==> src/rtl/vtc_multimode.sv <==
// vtc_multimode
// Video timing controller with two compile-time timing modes selectable at
// runtime. Counters advance every pixel clock; HS/VS/active are derived from
// the counters, given the sync polarity of the mode that produced them, and
// delayed through a PIPE_DELAY-deep register chain. The delay keeps them
// aligned with a pipelined pattern generator.
//
// Ports
//   clock       pixel clock
//   rst         asynchronous active-high reset
//   modeSel     requested mode, taken only on the last pixel of a frame
//   hPixel      horizontal counter (undelayed)
//   vLine       vertical counter (undelayed)
//   hSync       horizontal sync, delayed PIPE_DELAY cycles
//   vSync       vertical sync, delayed PIPE_DELAY cycles
//   vActive     active-area flag, delayed PIPE_DELAY cycles
//   frameStart  high while the counters sit at (0,0) and rst is low
//   activeMode  mode currently being generated
//   frameCount  completed frames, wraps 65535 -> 0
module vtc_multimode #(
    parameter int CNT_W      = 11,
    parameter int PIPE_DELAY = 2,
    parameter int H_AREA0    = 640,
    parameter int H_FP0      = 16,
    parameter int H_SYNC0    = 96,
    parameter int H_BP0      = 48,
    parameter int V_AREA0    = 480,
    parameter int V_FP0      = 10,
    parameter int V_SYNC0    = 2,
    parameter int V_BP0      = 33,
    parameter bit H_POL0     = 1'b0,
    parameter bit V_POL0     = 1'b0,
    parameter int H_AREA1    = 800,
    parameter int H_FP1      = 40,
    parameter int H_SYNC1    = 128,
    parameter int H_BP1      = 88,
    parameter int V_AREA1    = 600,
    parameter int V_FP1      = 1,
    parameter int V_SYNC1    = 4,
    parameter int V_BP1      = 23,
    parameter bit H_POL1     = 1'b1,
    parameter bit V_POL1     = 1'b1
) (
    input  logic             clock,
    input  logic             rst,
    input  logic             modeSel,
    output logic [CNT_W-1:0] hPixel,
    output logic [CNT_W-1:0] vLine,
    output logic             hSync,
    output logic             vSync,
    output logic             vActive,
    output logic             frameStart,
    output logic             activeMode,
    output logic [15:0]      frameCount
);

    // Per-mode decode points: last count, end of active area, sync window.
    localparam logic [CNT_W-1:0] H_LAST0 = CNT_W'(H_AREA0 + H_FP0 + H_SYNC0 + H_BP0 - 1);
    localparam logic [CNT_W-1:0] H_ACT0  = CNT_W'(H_AREA0);
    localparam logic [CNT_W-1:0] H_SS0   = CNT_W'(H_AREA0 + H_FP0);
    localparam logic [CNT_W-1:0] H_SE0   = CNT_W'(H_AREA0 + H_FP0 + H_SYNC0);
    localparam logic [CNT_W-1:0] V_LAST0 = CNT_W'(V_AREA0 + V_FP0 + V_SYNC0 + V_BP0 - 1);
    localparam logic [CNT_W-1:0] V_ACT0  = CNT_W'(V_AREA0);
    localparam logic [CNT_W-1:0] V_SS0   = CNT_W'(V_AREA0 + V_FP0);
    localparam logic [CNT_W-1:0] V_SE0   = CNT_W'(V_AREA0 + V_FP0 + V_SYNC0);
    localparam logic [CNT_W-1:0] H_LAST1 = CNT_W'(H_AREA1 + H_FP1 + H_SYNC1 + H_BP1 - 1);
    localparam logic [CNT_W-1:0] H_ACT1  = CNT_W'(H_AREA1);
    localparam logic [CNT_W-1:0] H_SS1   = CNT_W'(H_AREA1 + H_FP1);
    localparam logic [CNT_W-1:0] H_SE1   = CNT_W'(H_AREA1 + H_FP1 + H_SYNC1);
    localparam logic [CNT_W-1:0] V_LAST1 = CNT_W'(V_AREA1 + V_FP1 + V_SYNC1 + V_BP1 - 1);
    localparam logic [CNT_W-1:0] V_ACT1  = CNT_W'(V_AREA1);
    localparam logic [CNT_W-1:0] V_SS1   = CNT_W'(V_AREA1 + V_FP1);
    localparam logic [CNT_W-1:0] V_SE1   = CNT_W'(V_AREA1 + V_FP1 + V_SYNC1);
    localparam logic [CNT_W-1:0] CNT_ONE = CNT_W'(1);

    // Pipeline stage layout is {active, vs, hs}; idle is the mode-0 inactive level.
    localparam logic [2:0] STAGE_IDLE = {1'b0, ~V_POL0, ~H_POL0};

    logic [CNT_W-1:0] h_cnt_r;
    logic [CNT_W-1:0] v_cnt_r;
    logic             active_mode_r;
    logic [15:0]      frame_count_r;
    logic [PIPE_DELAY-1:0][2:0] sync_pipe_r;
    logic [PIPE_DELAY-1:0][2:0] sync_pipe_next_s;

    logic [CNT_W-1:0] h_last_s, h_act_s, h_ss_s, h_se_s;
    logic [CNT_W-1:0] v_last_s, v_act_s, v_ss_s, v_se_s;
    logic             h_pol_s, v_pol_s;
    logic             h_end_s, v_end_s;
    logic             hs_on_s, vs_on_s;
    logic [2:0]       raw_stage_s;

    // Select the decode points of the mode being generated.
    always_comb begin
        h_last_s = H_LAST0;
        h_act_s  = H_ACT0;
        h_ss_s   = H_SS0;
        h_se_s   = H_SE0;
        v_last_s = V_LAST0;
        v_act_s  = V_ACT0;
        v_ss_s   = V_SS0;
        v_se_s   = V_SE0;
        h_pol_s  = H_POL0;
        v_pol_s  = V_POL0;
        if (active_mode_r) begin
            h_last_s = H_LAST1;
            h_act_s  = H_ACT1;
            h_ss_s   = H_SS1;
            h_se_s   = H_SE1;
            v_last_s = V_LAST1;
            v_act_s  = V_ACT1;
            v_ss_s   = V_SS1;
            v_se_s   = V_SE1;
            h_pol_s  = H_POL1;
            v_pol_s  = V_POL1;
        end else begin
            h_last_s = H_LAST0;
            h_act_s  = H_ACT0;
            h_ss_s   = H_SS0;
            h_se_s   = H_SE0;
            v_last_s = V_LAST0;
            v_act_s  = V_ACT0;
            v_ss_s   = V_SS0;
            v_se_s   = V_SE0;
            h_pol_s  = H_POL0;
            v_pol_s  = V_POL0;
        end
    end

    assign h_end_s = (h_cnt_r == h_last_s);
    assign v_end_s = (v_cnt_r == v_last_s);
    assign hs_on_s = (h_cnt_r >= h_ss_s) && (h_cnt_r < h_se_s);
    assign vs_on_s = (v_cnt_r >= v_ss_s) && (v_cnt_r < v_se_s);

    // Polarity is applied here so delayed samples keep their own mode's level.
    always_comb begin
        raw_stage_s[0] = hs_on_s ? h_pol_s : ~h_pol_s;
        raw_stage_s[1] = vs_on_s ? v_pol_s : ~v_pol_s;
        raw_stage_s[2] = (h_cnt_r < h_act_s) && (v_cnt_r < v_act_s);
    end

    // Shift the delay chain by one stage, newest sample entering at index 0.
    always_comb begin
        sync_pipe_next_s = sync_pipe_r;
        for (int i = PIPE_DELAY - 1; i > 0; i--) begin
            sync_pipe_next_s[i] = sync_pipe_r[i-1];
        end
        sync_pipe_next_s[0] = raw_stage_s;
    end

    // Pixel/line counters; mode and frame count change only on the frame wrap,
    // so a frame in progress never mixes timings.
    always_ff @(posedge clock or posedge rst) begin
        if (rst) begin
            h_cnt_r       <= '0;
            v_cnt_r       <= '0;
            active_mode_r <= 1'b0;
            frame_count_r <= 16'd0;
        end else if (h_end_s) begin
            h_cnt_r <= '0;
            if (v_end_s) begin
                v_cnt_r       <= '0;
                active_mode_r <= modeSel;
                frame_count_r <= frame_count_r + 16'd1;
            end else begin
                v_cnt_r <= v_cnt_r + CNT_ONE;
            end
        end else begin
            h_cnt_r <= h_cnt_r + CNT_ONE;
        end
    end

    // Sync/active delay chain; reset fills every stage with the idle level.
    always_ff @(posedge clock or posedge rst) begin
        if (rst) begin
            sync_pipe_r <= {PIPE_DELAY{STAGE_IDLE}};
        end else begin
            sync_pipe_r <= sync_pipe_next_s;
        end
    end

    assign hPixel     = h_cnt_r;
    assign vLine      = v_cnt_r;
    assign activeMode = active_mode_r;
    assign frameCount = frame_count_r;
    assign hSync      = sync_pipe_r[PIPE_DELAY-1][0];
    assign vSync      = sync_pipe_r[PIPE_DELAY-1][1];
    assign vActive    = sync_pipe_r[PIPE_DELAY-1][2];
    // Counters already sit at (0,0) during reset, so the pulse is gated by rst.
    assign frameStart = ~rst && (h_cnt_r == '0) && (v_cnt_r == '0);

endmodule

==> config.mk <==
export PLATFORM = ihp-sg13g2
export DESIGN_NAME = vtc_multimode
export DESIGN_NICKNAME = d
export VERILOG_FILES = /design/src/rtl/vtc_multimode.sv
export SDC_FILE = /design/constraint.sdc
export NUM_CORES = 1
export LEC_CHECK = 0
export BUFFER_PORTS_ARGS = -buffer_cell sg13g2_buf_2
export CAP_MARGIN = 30
export CORE_MARGIN = 22
export CORE_UTILIZATION = 48
export CTS_CLUSTER_DIAMETER = 50
export DETAILED_ROUTE_END_ITERATION = 8
export HOLD_SLACK_MARGIN = 0.08
export PLACE_DENSITY = 0.81
export SLEW_MARGIN = 30
export SYNTH_ARGS = -nofsm -noshare
export SYNTH_HDL_FRONTEND = slang
export SYNTH_SLANG_ARGS = --single-unit
export TNS_END_PERCENT = 20
==> constraint.sdc <==
create_clock -name clock -period 1.5 [get_ports clock]
set_input_delay 0.45 -clock clock [delete_from_list [all_inputs] [get_ports clock]]
set_output_delay 0.45 -clock clock [all_outputs]
set_load 0.01 [all_outputs]
## Yosys cells after proc, flatten, opt, wreduce, memory -nomap -nowiden

Cells that the tools add are included.
W data, S select, Z words.

| word-level totals | value |
|---|---|
| RAM bits | 0 |
| bits in registers | 45 |
| latch bits | 0 |
| word-level logic and storage cells | 40 |
| bits of input ports | 3 |
| memories | 0 |
| memory bits (read-only) | 0 |

| operators by class | value |
|---|---|
| add/subtract/negate cells | 3 |
| div/mod/pow operators | 0 |
| reductions and logical operators | 8 |
| muxes and demuxes | 13 |
| $mul | 0 |
| eq/ne operators | 2 |
| bitwise gates (word level) | 2 |
| magnitude comparators | 6 |
| shift operators | 0 |

Operators by type and width:

| kind | count |
|---|---|
| $lt A11 B11 Y1 | 4 |
| $mux W11 | 3 |
| $mux W10 | 3 |
| $mux W9 | 3 |
| $add A11 B1 Y11 const B | 2 |
| $eq A11 B11 Y1 | 2 |
| $ge A11 B11 Y1 | 2 |
| $logic_not A11 Y1 | 2 |
| $add A16 B1 Y16 const B | 1 |
| $mux W7 | 1 |
| $logic_and A1 B1 Y1 | 5 |
| $mux W1 | 3 |
| $not A1 Y1 | 2 |
| $reduce_and A2 Y1 | 1 |

## Longest topological paths before layout

Gate-level depths: netlist of run 1.

| logic depth | value |
|---|---|
| depth in word-level cells | 4 |
| depth in mapped cells | 7 |
| depth with buffers taken out | 5 |

## Least setup slack after synthesis of run 1

Ideal clock, no wire load.

| path | value |
|---|---|
| path type | register to register |
| start point | register h_cnt_r[0], in the netlist hPixel[0] |
| end point | register frame_count_r[10], in the netlist frameCount[10] |
| setup time | 124 ps |
| arrival | 1194 ps |
| slack | 182 ps |
| path buffers | 1 |
| cell stages (with the launch flop) | 7 |
| clock period less this slack | 1318 ps |
| cells stage by stage | dfrbpq_1 -> nand4_1 -> or4_1 -> or2_2 -> buf_8 -> nor4_2 -> xor2_1 |

| on the way | value |
|---|---|
| longest elaborated chain between the ends | 2 |

RTL lines:

| what | RTL line | source |
|---|---|---|
| from (decl) | 79 | `logic [CNT_W-1:0] h_cnt_r;` |
| from (signal assigned) | 169 | `h_cnt_r <= h_cnt_r + CNT_ONE;` |
| $eq A11 B11 Y1 | 130 | `assign h_end_s = (h_cnt_r == h_last_s);` |
| $reduce_and A2 Y1 (no line) | -- |  |
| to (signal assigned) | 164 | `frame_count_r <= frame_count_r + 16'd1;` |
| to (decl) | 82 | `logic [15:0] frame_count_r;` |

No other way between the ends.
A chain may end at the register's enable or synchronous reset.

## Worst setup path in the final report of run 1

| path | value |
|---|---|
| start point | register v_cnt_r[0], in the netlist vLine[0] |
| end point | output port frameStart |

| on the way | value |
|---|---|
| longest elaborated chain between the ends | 2 |

RTL lines:

| what | RTL line | source |
|---|---|---|
| from (decl) | 80 | `logic [CNT_W-1:0] v_cnt_r;` |
| from (signal assigned) | 166 | `v_cnt_r <= v_cnt_r + CNT_ONE;` |
| $logic_not A11 Y1 | 190 | `assign frameStart = ~rst && (h_cnt_r == '0) && (v_cnt_r == '0);` |
| $logic_and A1 B1 Y1 | 190 |  |
| to (decl) | 52 | `output logic frameStart,` |

No other way between the ends.

==> results of run 1 <==
-- cell usage after synthesis (all sizes together) (6+ instances only) --
| cell type | n |
|---|---|
| o21ai | 13 |
| nor2b | 6 |
| a22oi | 6 |
| xnor2 | 16 |
| or2 | 6 |
| inv | 18 |
| nand4 | 10 |
| buf | 8 |
| nor2 | 17 |
| xor2 | 15 |
| nand2 | 21 |
| nor3 | 11 |
| dfrbpq | 45 |
| nor4 | 20 |
| nand3 | 8 |
-- worst register-to-register path: stages (launching register included) --
cell and delay (ns):
sg13g2_dfrbpq_2 0.20, sg13g2_buf_2 0.12, sg13g2_nand2_1 0.06, sg13g2_nor4_1 0.23
sg13g2_o21ai_1 0.24, sg13g2_buf_4 0.16, sg13g2_buf_1 0.09, sg13g2_nor4_2 0.13
sg13g2_xor2_1 0.12
-- metrics by stage --
stage,instances,total power [mW],util (%),hold WS (ns)
after floorplan,243,1.63,-,0.184
after global placement,315,1.64,57.1,0.184
after detailed placement,315,1.64,57.1,0.184
after CTS,330,2.13,59.6,0.196
after global routing,330,2.17,59.8,0.198
final,330,2.11,59.8,0.195
-- state kept, by name (all words and copies together), names as in the netlist --
signal / flops
hPixel: 11
activeMode: 1
vActive: 1
vSync: 1
vLine: 11
sync_pipe_next_s: 3
frameCount: 16
hSync: 1
-- kinds of logic after synthesis --
logic type	after synthesis
XOR/XNOR	31
AO/OA/AOI/OAI	24
AND/OR/NAND/NOR	115
buffers and inverters	26
flip-flops	45
multiplexers	2
-- worst max-delay path by stage --
stage                     slack (ns)             to  cells after the start     start
after floorplan                 0.06     activeMode                      1       rst
after global placement          0.11     frameStart                      5       rst
after detailed placement        0.09  frameCount[9]                      7  vLine[0]
after CTS                      0.004     frameStart                      4  vLine[7]
after global routing           -0.05     frameStart                      4  vLine[3]
final                          -0.01     frameStart                      5  vLine[0]
-- power by group through the flow --
stage          clock network, mW  registers (mW)  logic [mW]
2_1_floorplan                  0            1.62      0.0111
3_3_place_gp                   0            1.62      0.0230
3_5_place_dp                   0            1.62      0.0241
4_1_cts                    0.504            1.60      0.0240
5_1_grt                    0.545            1.60      0.0264
6_report                   0.487            1.60      0.0232
-- timing repair --
action                                  4_1_cts  5_1_grt
gates resized for setup                      10        3
endpoints found under the hold margin         0        0
pin swaps                                     2        1
endpoints found under the setup margin        1        7
setup buffers                                 3        0
-- area by class of cell --
type / instances / share of cell area [%]
clock buffer: 9 / 2.57
clock inverter: 3 / 0.322
inverter: 18 / 1.93
multi-input combinational: 172 / 37.3
sequential: 45 / 43.7
timing repair buffer: 83 / 14.2
-- layer usage --
layer / up-vias / global-route usage (%)
Metal3: 48 / 8.53
Metal5: - / 0
Metal2: 910 / 15.9
Metal1: 1043 / -
Metal4: 0 / 0
==> PnR_summary.wiki, run 1 <==
{| class="wikitable"
! Metric !! Value
|-
| Total clock buffers created by CTS || 9
|-
| Outcome || finished with violations
|-
| First-pass GRT wire length || 12.5 mm
|-
| Time the worst path needs with I/O delays and setup || 1.51 ns
|-
| Number of diodes added for antenna fixing || 0
|-
| Setup TNS || -0.0130 ns
|-
| Detailed router's first-iteration violation count || 130
|-
| I/O Buffers || 45
|-
| Synthesized-area fraction occupied by ao, oa, aoi and oai cells || 5.37%
|-
| Portion of total power attributed to sequential cells || 75.8%
|-
| Share of synthesized area spent on multiplexers || 0.853%
|-
| Fraction of the yosys area taken by sequential cells || 51.8%
|-
| Metal4 Routed Length || 225 um
|-
| Worst IR Drop VDD || 3.36 mV
|-
| Category of the most critical setup path || reg -> out
|-
| Sink of the worst hold path || hSync
|-
| Startpoint of the worst-slack reg-to-reg timing path || vLine[2]
|-
| Number of cells produced by synthesis || 243
|-
| Worst reg2reg path depth || 8
|-
| Count of hold buffers inserted by post-cts repair || 0
|-
| Top library cells by usage in the layout, fill and taps aside || 48 x sg13g2_buf_2, 37 x sg13g2_dfrbpq_1, 31 x sg13g2_buf_1, 21 x sg13g2_inv_1, 21 x sg13g2_nand2_1
|-
| Violations in the final reports || setup timing
|-
| Top-Level Pins || 46
|-
| Routability Congestion || 0.508
|-
| Kind of cell adding the most delay to the critical path || simple AND/OR/NAND/NOR gates
|-
| Placed wire-length estimate || 6.21 mm
|-
| Worst stage delay on the critical path || 0.21 ns
|-
| Number of search-and-repair iterations in the first detailed-routing pass || 4
|-
| Setup repair after global routing missed its margin || yes
|-
| Minimum setup slack in the final design || -0.0130 ns
|-
| Max-fanout violation count || 0
|-
| Area of the core region || 8490 um^2
|-
| Total Metal3 wirelength after detailed routing || 3.43 mm
|-
| Synthesized-area fraction occupied by xor and xnor cells || 10.6%
|-
| Cell Chain, Critical Path || or2_1 > nor2_1 > nand4_1 > nor4_1 > buf_2
|-
| Share of cells above drive strength 1 || 24.8%
|-
| CTS tree || built
|-
| Layout Area Growth over Synthesis || 19.4%
|-
| Hold Path Origin || sync_pipe_next_s[3]
|-
| Maximum buffer depth of the clock tree || 2
|-
| Post-synthesis cell area || 4250 um^2
|-
| Die height || 138 um
|-
| Drt wl/cell || 24.2 um
|-
| Starting utilization of the core area || 50.1%
|-
| Measured slew at the worst slew-check pin || 0.289 ns
|-
| Max-cap violation count || 0
|-
| Max-slew violation count || 0
|-
| Fillers || 441
|-
| Avg Inst Size Synth || 17.5 um^2
|-
| Clock sink total || 45
|-
| Total number of yosys warnings || 1
|-
| Cell at the slowest stage of the critical path || sg13g2_dfrbpq_2
|-
| Count of unique library cells instantiated by Yosys || 28
|-
| Kind of start point of the critical path || register
|-
| Fraction of the cycle the final worst path needs || 101%
|-
| Top-area cell type share of the netlist area || 51.8%
|-
| Max_slew headroom || 88.5%
|-
| Count of nets left with antenna violations after detail routing || 0
|-
| Cell taking the most area after synthesis || sg13g2_dfrbpq_1
|-
| Comb power frac || 1.1%
|-
| Vias in the first global route || 2019
|-
| Internal power component || 1.83 mW
|-
| Most frequent standard cell in the layout excluding fill and tap cells || sg13g2_buf_2
|-
| Area taken by flip-flops and latches || 2220 um^2
|-
| Worst-path fanout max || 5
|-
| Antenna violations before repair || 0
|-
| Gr ovfl total || 0
|-
| Number of instances on the worst hold path || 0
|-
| Area of the multi-input gates || 1890 um^2
|-
| Pwr/cell area || 416 nW/um^2
|-
| Worst min-delay path category || reg -> reg
|-
| Max Freq || 661 MHz
|-
| Number of remaining DRC errors || 0
|-
| Global Route Usage Sum || 5.87%
|-
| Crit path required time || 1.05 ns
|-
| Final standard cell area without fillers || 5080 um^2
|-
| Post-Syn Nets || 246
|-
| Prevailing post-synth register cell || sg13g2_dfrbpq_1
|-
| Clock latency on the worst-skew pair || 0.24 ns
|-
| Clock transition at path regs || 0.04 ns
|-
| Static leakage power || 242 nW
|-
| Switching power total || 0.278 mW
|-
| DR vias/cell || 6.06
|-
| Clock skew || 0.00823 ns
|-
| Largest net degree at the start of global routing || 9
|-
| Placement Cell Area || 4850 um^2
|-
| Number of synthesized register bits || 45
|-
| Main combinational cell family by area after synthesis || simple AND/OR/NAND/NOR gates
|-
| Largest cells by area after synthesis || sg13g2_dfrbpq_1 52%, sg13g2_xnor2_1 5.5%, sg13g2_xor2_1 5.1%
|-
| Metal2 WL || 4.33 mm
|-
| Final hold violations || 0
|-
| Row count || 24
|-
| Worst-case register-to-register setup slack || 0.03 ns
|-
| Net count, final || 332
|-
| Wire length reported by the detailed router || 7.99 mm
|-
| Number of buffer and inverter stages on the critical path || 1
|-
| Post-place setup slack || 0.0939 ns
|-
| CTS Root Buffer Type || sg13g2_buf_4
|-
| Top layer in use || Metal4
|-
| Proportion of power drawn by the clock network || 23.1%
|-
| N_taps || 0
|-
| Area fraction in and, or, nand and nor cells after synthesis || 26.9%
|-
| Routed via count || 2001
|-
| Critical R2R Capture || frameCount[9]
|-
| Final setup vio count || 1
|-
| H-tree depth || 3
|-
| Arrival time worst endpoint || 1.06 ns
|-
| Capturing element type of the critical path || output pin
|-
| Full die area || 19100 um^2
|-
| X dimension of the die || 138 um
|-
| Sw frac || 13.2%
|}
Note: power is estimated with default switching activity, not from simulation.
==> inputs of run 2 (changes only) <==
- SKIP_CTS_REPAIR_TIMING: not set -> 1
==> run 2 against run 1 <==
Effect of this change: the run still ends with setup timing unresolved; cell count up 0.30%; clock power hardly changed; clock skew barely moved; first-iteration DRC count fell by 18%.
==> PnR_summary.wiki, run 2 (same netlist as run 1, synthesis figures left out) <==
{| class="wikitable"
! Metric !! Value
|-
| CTS tree || built
|-
| Kind of start point of the critical path || register
|-
| Starting utilization of the core area || 50.1%
|-
| CTS Root Buffer Type || sg13g2_buf_4
|-
| Fraction of the cycle the final worst path needs || 102%
|-
| Measured slew at the worst slew-check pin || 0.300 ns
|-
| H-tree depth || 3
|-
| Setup repair after global routing missed its margin || yes
|-
| Area of the core region || 8490 um^2
|-
| Vias in the first global route || 2011
|-
| Last element of the critical path || frameStart
|-
| Critical R2R Capture || frameCount[9]
|-
| Worst IR Drop VDD || 3.43 mV
|-
| Area of the multi-input gates || 1890 um^2
|-
| Outcome || finished with violations
|-
| X dimension of the die || 138 um
|-
| Drt wl/cell || 24.0 um
|-
| Largest net degree at the start of global routing || 9
|-
| Pwr/cell area || 416 nW/um^2
|-
| N_taps || 0
|-
| Category of the most critical setup path || reg -> out
|-
| Worst stage delay on the critical path || 0.20 ns
|-
| Die height || 138 um
|-
| Max-slew violation count || 0
|-
| Cell Count Post-Placement || 315
|-
| Total clock buffers created by CTS || 9
|-
| Area taken by flip-flops and latches || 2220 um^2
|-
| Layout Area Growth over Synthesis || 19.4%
|-
| Max-cap violation count || 0
|-
| Worst-case register-to-register setup slack || 0.04 ns
|-
| Power consumption || 2.11 mW
|-
| Number of diodes added for antenna fixing || 0
|-
| Number of remaining DRC errors || 0
|-
| Worst hold-check slack || 0.195 ns
|-
| Share of cells above drive strength 1 || 23.6%
|-
| Clock skew || 0.00848 ns
|-
| Origin of the worst setup path || vLine[6]
|-
| Worst-path fanout max || 4
|-
| Violations in the final reports || setup timing
|-
| Clock latency on the worst-skew pair || 0.24 ns
|-
| Cell Chain, Critical Path || or3_1 > nor2_2 > nand4_1 > nor4_1 > buf_2
|-
| Static leakage power || 241 nW
|-
| Max_slew headroom || 88.0%
|-
| Post-place setup slack || 0.0939 ns
|-
| Worst min-delay path category || reg -> reg
|-
| Top library cells by usage in the layout, fill and taps aside || 46 x sg13g2_buf_2, 39 x sg13g2_dfrbpq_1, 34 x sg13g2_buf_1, 21 x sg13g2_inv_1, 21 x sg13g2_nand2_1
|-
| Wire length reported by the detailed router || 7.94 mm
|-
| Clock transition at path regs || 0.04 ns
|-
| Placed wire-length estimate || 6.21 mm
|-
| Time the worst path needs with I/O delays and setup || 1.53 ns
|-
| Minimum setup slack in the final design || -0.0295 ns
|-
| Final hold violations || 0
|-
| Row count || 24
|-
| First-pass GRT wire length || 12.3 mm
|-
| Routed via count || 1994
|-
| Routability Congestion || 0.508
|-
| Gr ovfl total || 0
|-
| Max-fanout violation count || 0
|-
| Worst reg2reg path depth || 7
|-
| Maximum buffer depth of the clock tree || 2
|-
| Number of non-filler instances in the completed layout || 331
|-
| Most frequent standard cell in the layout excluding fill and tap cells || sg13g2_buf_2
|-
| Crit path required time || 1.05 ns
|-
| Antenna violations before repair || 0
|-
| Max Freq || 654 MHz
|-
| Full die area || 19100 um^2
|-
| Clock sink total || 45
|-
| Capturing element type of the critical path || output pin
|-
| Count of nets left with antenna violations after detail routing || 0
|-
| Fillers || 447
|-
| Cell at the slowest stage of the critical path || sg13g2_dfrbpq_2
|-
| DR vias/cell || 6.02
|-
| Final setup vio count || 1
|-
| Net count, final || 333
|-
| Startpoint of the worst-slack reg-to-reg timing path || vLine[0]
|-
| Number of search-and-repair iterations in the first detailed-routing pass || 4
|-
| Largest register FFs || 16
|-
| Global Route Usage Sum || 5.79%
|-
| Top-Level Pins || 46
|-
| Detailed router's first-iteration violation count || 107
|-
| Arrival time worst endpoint || 1.08 ns
|-
| I/O Buffers || 45
|}
run 2: power by group:
| part | switching [mW] | internal [mW] |
|---|---|---|
| sequential | 0 | 1.60 |
| combinational | 0.0170 | 0.00612 |
| clock | 0.261 | 0.226 |
| total | 0.278 | 1.83 |
run 2: worst min-delay path by stage:
stage                     cells after the start       to                start
final                                         0    hSync  sync_pipe_next_s[3]
after global routing                          0    hSync  sync_pipe_next_s[3]
after CTS                                     0    hSync  sync_pipe_next_s[3]
after detailed placement                      0    hSync  sync_pipe_next_s[3]
after global placement                        0  vActive  sync_pipe_next_s[5]
after floorplan                               0    hSync  sync_pipe_next_s[3]
run 2: layer usage:
metal / wire length, um / up-vias / GRT usage [%]
Metal1: - / 1047 / -
Metal2: 4350 / 895 / 15.7
Metal3: 3370 / 50 / 8.40
Metal4: 211 / 2 / 0
Metal5: 3 / - / 0
run 2: critical path: cells and delay by family, from the launching register on:
kind	cells	cell delay [ns]
simple gates	4	0.51
flops	1	0.20
buf+inv	1	0.13
run 2: cell type report:
cell class / count / area share, %
clock inverters: 3 / 0.322
multi-input cells: 172 / 37.3
repair buffers: 84 / 14.2
flip-flops and latches: 45 / 43.6
clock buffers: 9 / 2.57
inverters: 18 / 1.93
run 2: per-stage QoR:
| step | util (%) | cell area, um^2 | TNS (ns) |
|---|---|---|---|
| final | 59.8 | 5080 | -0.0295 |
| after global routing | 59.8 | 5080 | -0.121 |
| after CTS | 58.9 | 5000 | -0.103 |
| after detailed placement | 57.1 | 4850 | 0 |
| after global placement | 57.1 | 4850 | 0 |
| after floorplan | - | 4250 | 0 |
==> inputs of run 3 (changes only) <==
- CORE_UTILIZATION: 48 -> 50
- HOLD_SLACK_MARGIN: 0.08 -> 0.1
- PLACE_DENSITY: 0.81 -> 0.84
==> run 3 against run 2 <==
Effect of this change: the run still ends with setup timing unresolved; largest cell class unchanged; cell count up 1.2%; via count grew 0.85%; sequential share of layout area is 0.25 points lower; design area increased by 0.57%; largest power group unchanged; total power down 0.10%; critical path depth grew 3; die area decreased by 2.7%; register-to-register slack lost 0.06 ns; critical path type is now reg -> reg; highest routed layer is now Metal4; sequential power hardly changed; global-route usage increased by 0.56 points.
==> PnR_summary.wiki, run 3 (same netlist as run 1, synthesis figures left out) <==
{| class="wikitable"
! Metric !! Value
|-
| Comb power frac || 1.1%
|-
| Setup repair after global routing missed its margin || yes
|-
| H-tree depth || 3
|-
| Share of cells above drive strength 1 || 23.3%
|-
| N_taps || 0
|-
| Antenna violations before repair || 0
|-
| Max_slew headroom || 89.4%
|-
| Startpoint of the worst-slack reg-to-reg timing path || vLine[1]
|-
| Largest register FFs || 16
|-
| Capturing element type of the critical path || register
|-
| Layout Area Growth over Synthesis || 20.1%
|-
| Worst-path fanout max || 6
|-
| Largest net degree at the start of global routing || 9
|-
| Proportion of power drawn by the clock network || 23.0%
|-
| Maximum buffer depth of the clock tree || 2
|-
| Critical R2R Capture || frameCount[5]
|-
| Routability Congestion || 0.488
|-
| Full die area || 18600 um^2
|-
| Sink of the worst hold path || vActive
|-
| Clock transition at path regs || 0.04 ns
|-
| Cell at the slowest stage of the critical path || sg13g2_nor4_1
|-
| Max-fanout violation count || 0
|-
| Die height || 136 um
|-
| Power consumption || 2.11 mW
|-
| Clock sink total || 45
|-
| Drt wl/cell || 24.3 um
|-
| Worst stage delay on the critical path || 0.23 ns
|-
| Clock skew || 0.00503 ns
|-
| Number of diodes added for antenna fixing || 0
|-
| Violations in the final reports || setup timing
|-
| Util after Layout || 61.4%
|-
| Outcome || finished with violations
|-
| Row count || 24
|-
| Category of the most critical setup path || reg -> reg
|-
| Max-cap violation count || 0
|-
| Hold Path Origin || sync_pipe_next_s[5]
|-
| Starting utilization of the core area || 51.1%
|-
| Worst-case register-to-register setup slack || -0.02 ns
|-
| Crit path required time || 1.61 ns
|-
| Kind of start point of the critical path || register
|-
| Most frequent standard cell in the layout excluding fill and tap cells || sg13g2_buf_2
|-
| Time the worst path needs with I/O delays and setup || 1.52 ns
|-
| Sw frac || 13.1%
|-
| Top-Level Pins || 46
|-
| CTS Root Buffer Type || sg13g2_buf_4
|-
| Routed via count || 2011
|-
| Switching power total || 0.276 mW
|-
| Worst min-delay path category || reg -> reg
|-
| Max-slew violation count || 0
|-
| Fraction of the cycle the final worst path needs || 101%
|-
| Number of search-and-repair iterations in the first detailed-routing pass || 4
|-
| Final setup vio count || 1
|-
| Worst IR Drop VDD || 3.44 mV
|-
| First-pass GRT wire length || 12.6 mm
|-
| Wire length reported by the detailed router || 8.15 mm
|-
| Number of instances on the worst hold path || 0
|-
| Final hold violations || 0
|-
| Portion of total power attributed to sequential cells || 75.9%
|-
| Total clock buffers created by CTS || 9
|-
| Kind of cell adding the most delay to the critical path || simple AND/OR/NAND/NOR gates
|-
| Max Freq || 658 MHz
|-
| Clock latency on the worst-skew pair || 0.23 ns
|-
| Cell Chain, Critical Path || or2_1 > buf_1 > nor4_1 > o21ai_1 > buf_1 > buf_2 > nor4_1 > xor2_1
|-
| Measured slew at the worst slew-check pin || 0.266 ns
|-
| Gr ovfl total || 0
|-
| Top library cells by usage in the layout, fill and taps aside || 47 x sg13g2_buf_2, 39 x sg13g2_dfrbpq_1, 39 x sg13g2_buf_1, 21 x sg13g2_inv_1, 21 x sg13g2_nand2_1
|-
| Placed wire-length estimate || 6.30 mm
|-
| Detailed router's first-iteration violation count || 122
|-
| DR vias/cell || 6.00
|-
| Global Route Usage Sum || 6.35%
|-
| Minimum setup slack in the final design || -0.0206 ns
|-
| Number of remaining DRC errors || 0
|-
| Arrival time worst endpoint || 1.63 ns
|-
| Worst reg2reg path depth || 8
|-
| Net count, final || 337
|-
| Internal power component || 1.83 mW
|-
| Number of buffer and inverter stages on the critical path || 3
|-
| Area of the core region || 8320 um^2
|-
| I/O Buffers || 45
|-
| Pwr/cell area || 413 nW/um^2
|-
| Count of nets left with antenna violations after detail routing || 0
|-
| Vias in the first global route || 1966
|-
| Static leakage power || 227 nW
|-
| X dimension of the die || 136 um
|-
| CTS tree || built
|}
-- run 3: changes by cell type in the layout (fill, tap and decap cells not counted), sizes merged --
cell / before / now
buf: 93 / 97
-- run 3: worst max-delay path by stage --
stage / from / end / slack (ns) / cells after the start
global route: hPixel[10] / frameStart / -0.12 / 4
finish: vLine[1] / frameCount[5] / -0.02 / 8
CTS: vLine[5] / frameStart / -0.11 / 5
detailed placement: hPixel[1] / frameCount[12] / 0.08 / 6
global placement: hPixel[1] / frameCount[1] / 0.14 / 6
floorplan: rst / activeMode / 0.06 / 1
-- run 3: worst register-to-register path: stages, from the launching register on --
cell,delay [ns]
sg13g2_dfrbpq_1,0.21
sg13g2_or2_1,0.13
sg13g2_buf_1,0.08
sg13g2_nor4_1,0.23
sg13g2_o21ai_1,0.20
sg13g2_buf_1,0.12
sg13g2_buf_2,0.10
sg13g2_nor4_1,0.19
sg13g2_xor2_1,0.14
-- run 3: cell type report --
class | instances | area [um^2]
Clock buffer | 9 | 131
Clock inverter | 3 | 16.3
Fill cell | 445 | 3210
Inverter | 18 | 98.0
Multi-Input combinational cell | 172 | 1900
Sequential cell | 45 | 2220
Timing Repair Buffer | 88 | 748
-- run 3: stage by stage --
stage	area (um^2)	setup WS [ns]	instances	setup TNS, ns	hold slack (ns)
finish	5110	-0.0206	335	-0.0206	0.195
global route	5110	-0.124	335	-0.565	0.199
CTS	4980	-0.111	325	-0.111	0.197
detailed placement	4830	0.0827	313	0	0.187
global placement	4830	0.137	313	0	0.184
floorplan	4250	0.0566	243	0	0.184
-- run 3: routing by layer --
layer | vias to the layer above | wire length (um) | share of wire, % | GRT usage [%]
Metal4 | 0 | 242 | 3.0 | 0.131
Metal2 | 902 | 4450 | 55 | 17.2
Metal5 | - | 0 | 0 | 0
Metal1 | 1058 | - | - | -
Metal3 | 51 | 3460 | 42 | 9.12
-- run 3: power groups by stage --
stage / Sequential (mW) / Combinational, mW / Clock [mW]
6_report: 1.60 / 0.0239 / 0.485
5_1_grt: 1.60 / 0.0263 / 0.542
4_1_cts: 1.60 / 0.0243 / 0.495
3_5_place_dp: 1.62 / 0.0242 / 0
3_3_place_gp: 1.62 / 0.0237 / 0
2_1_floorplan: 1.62 / 0.0111 / 0
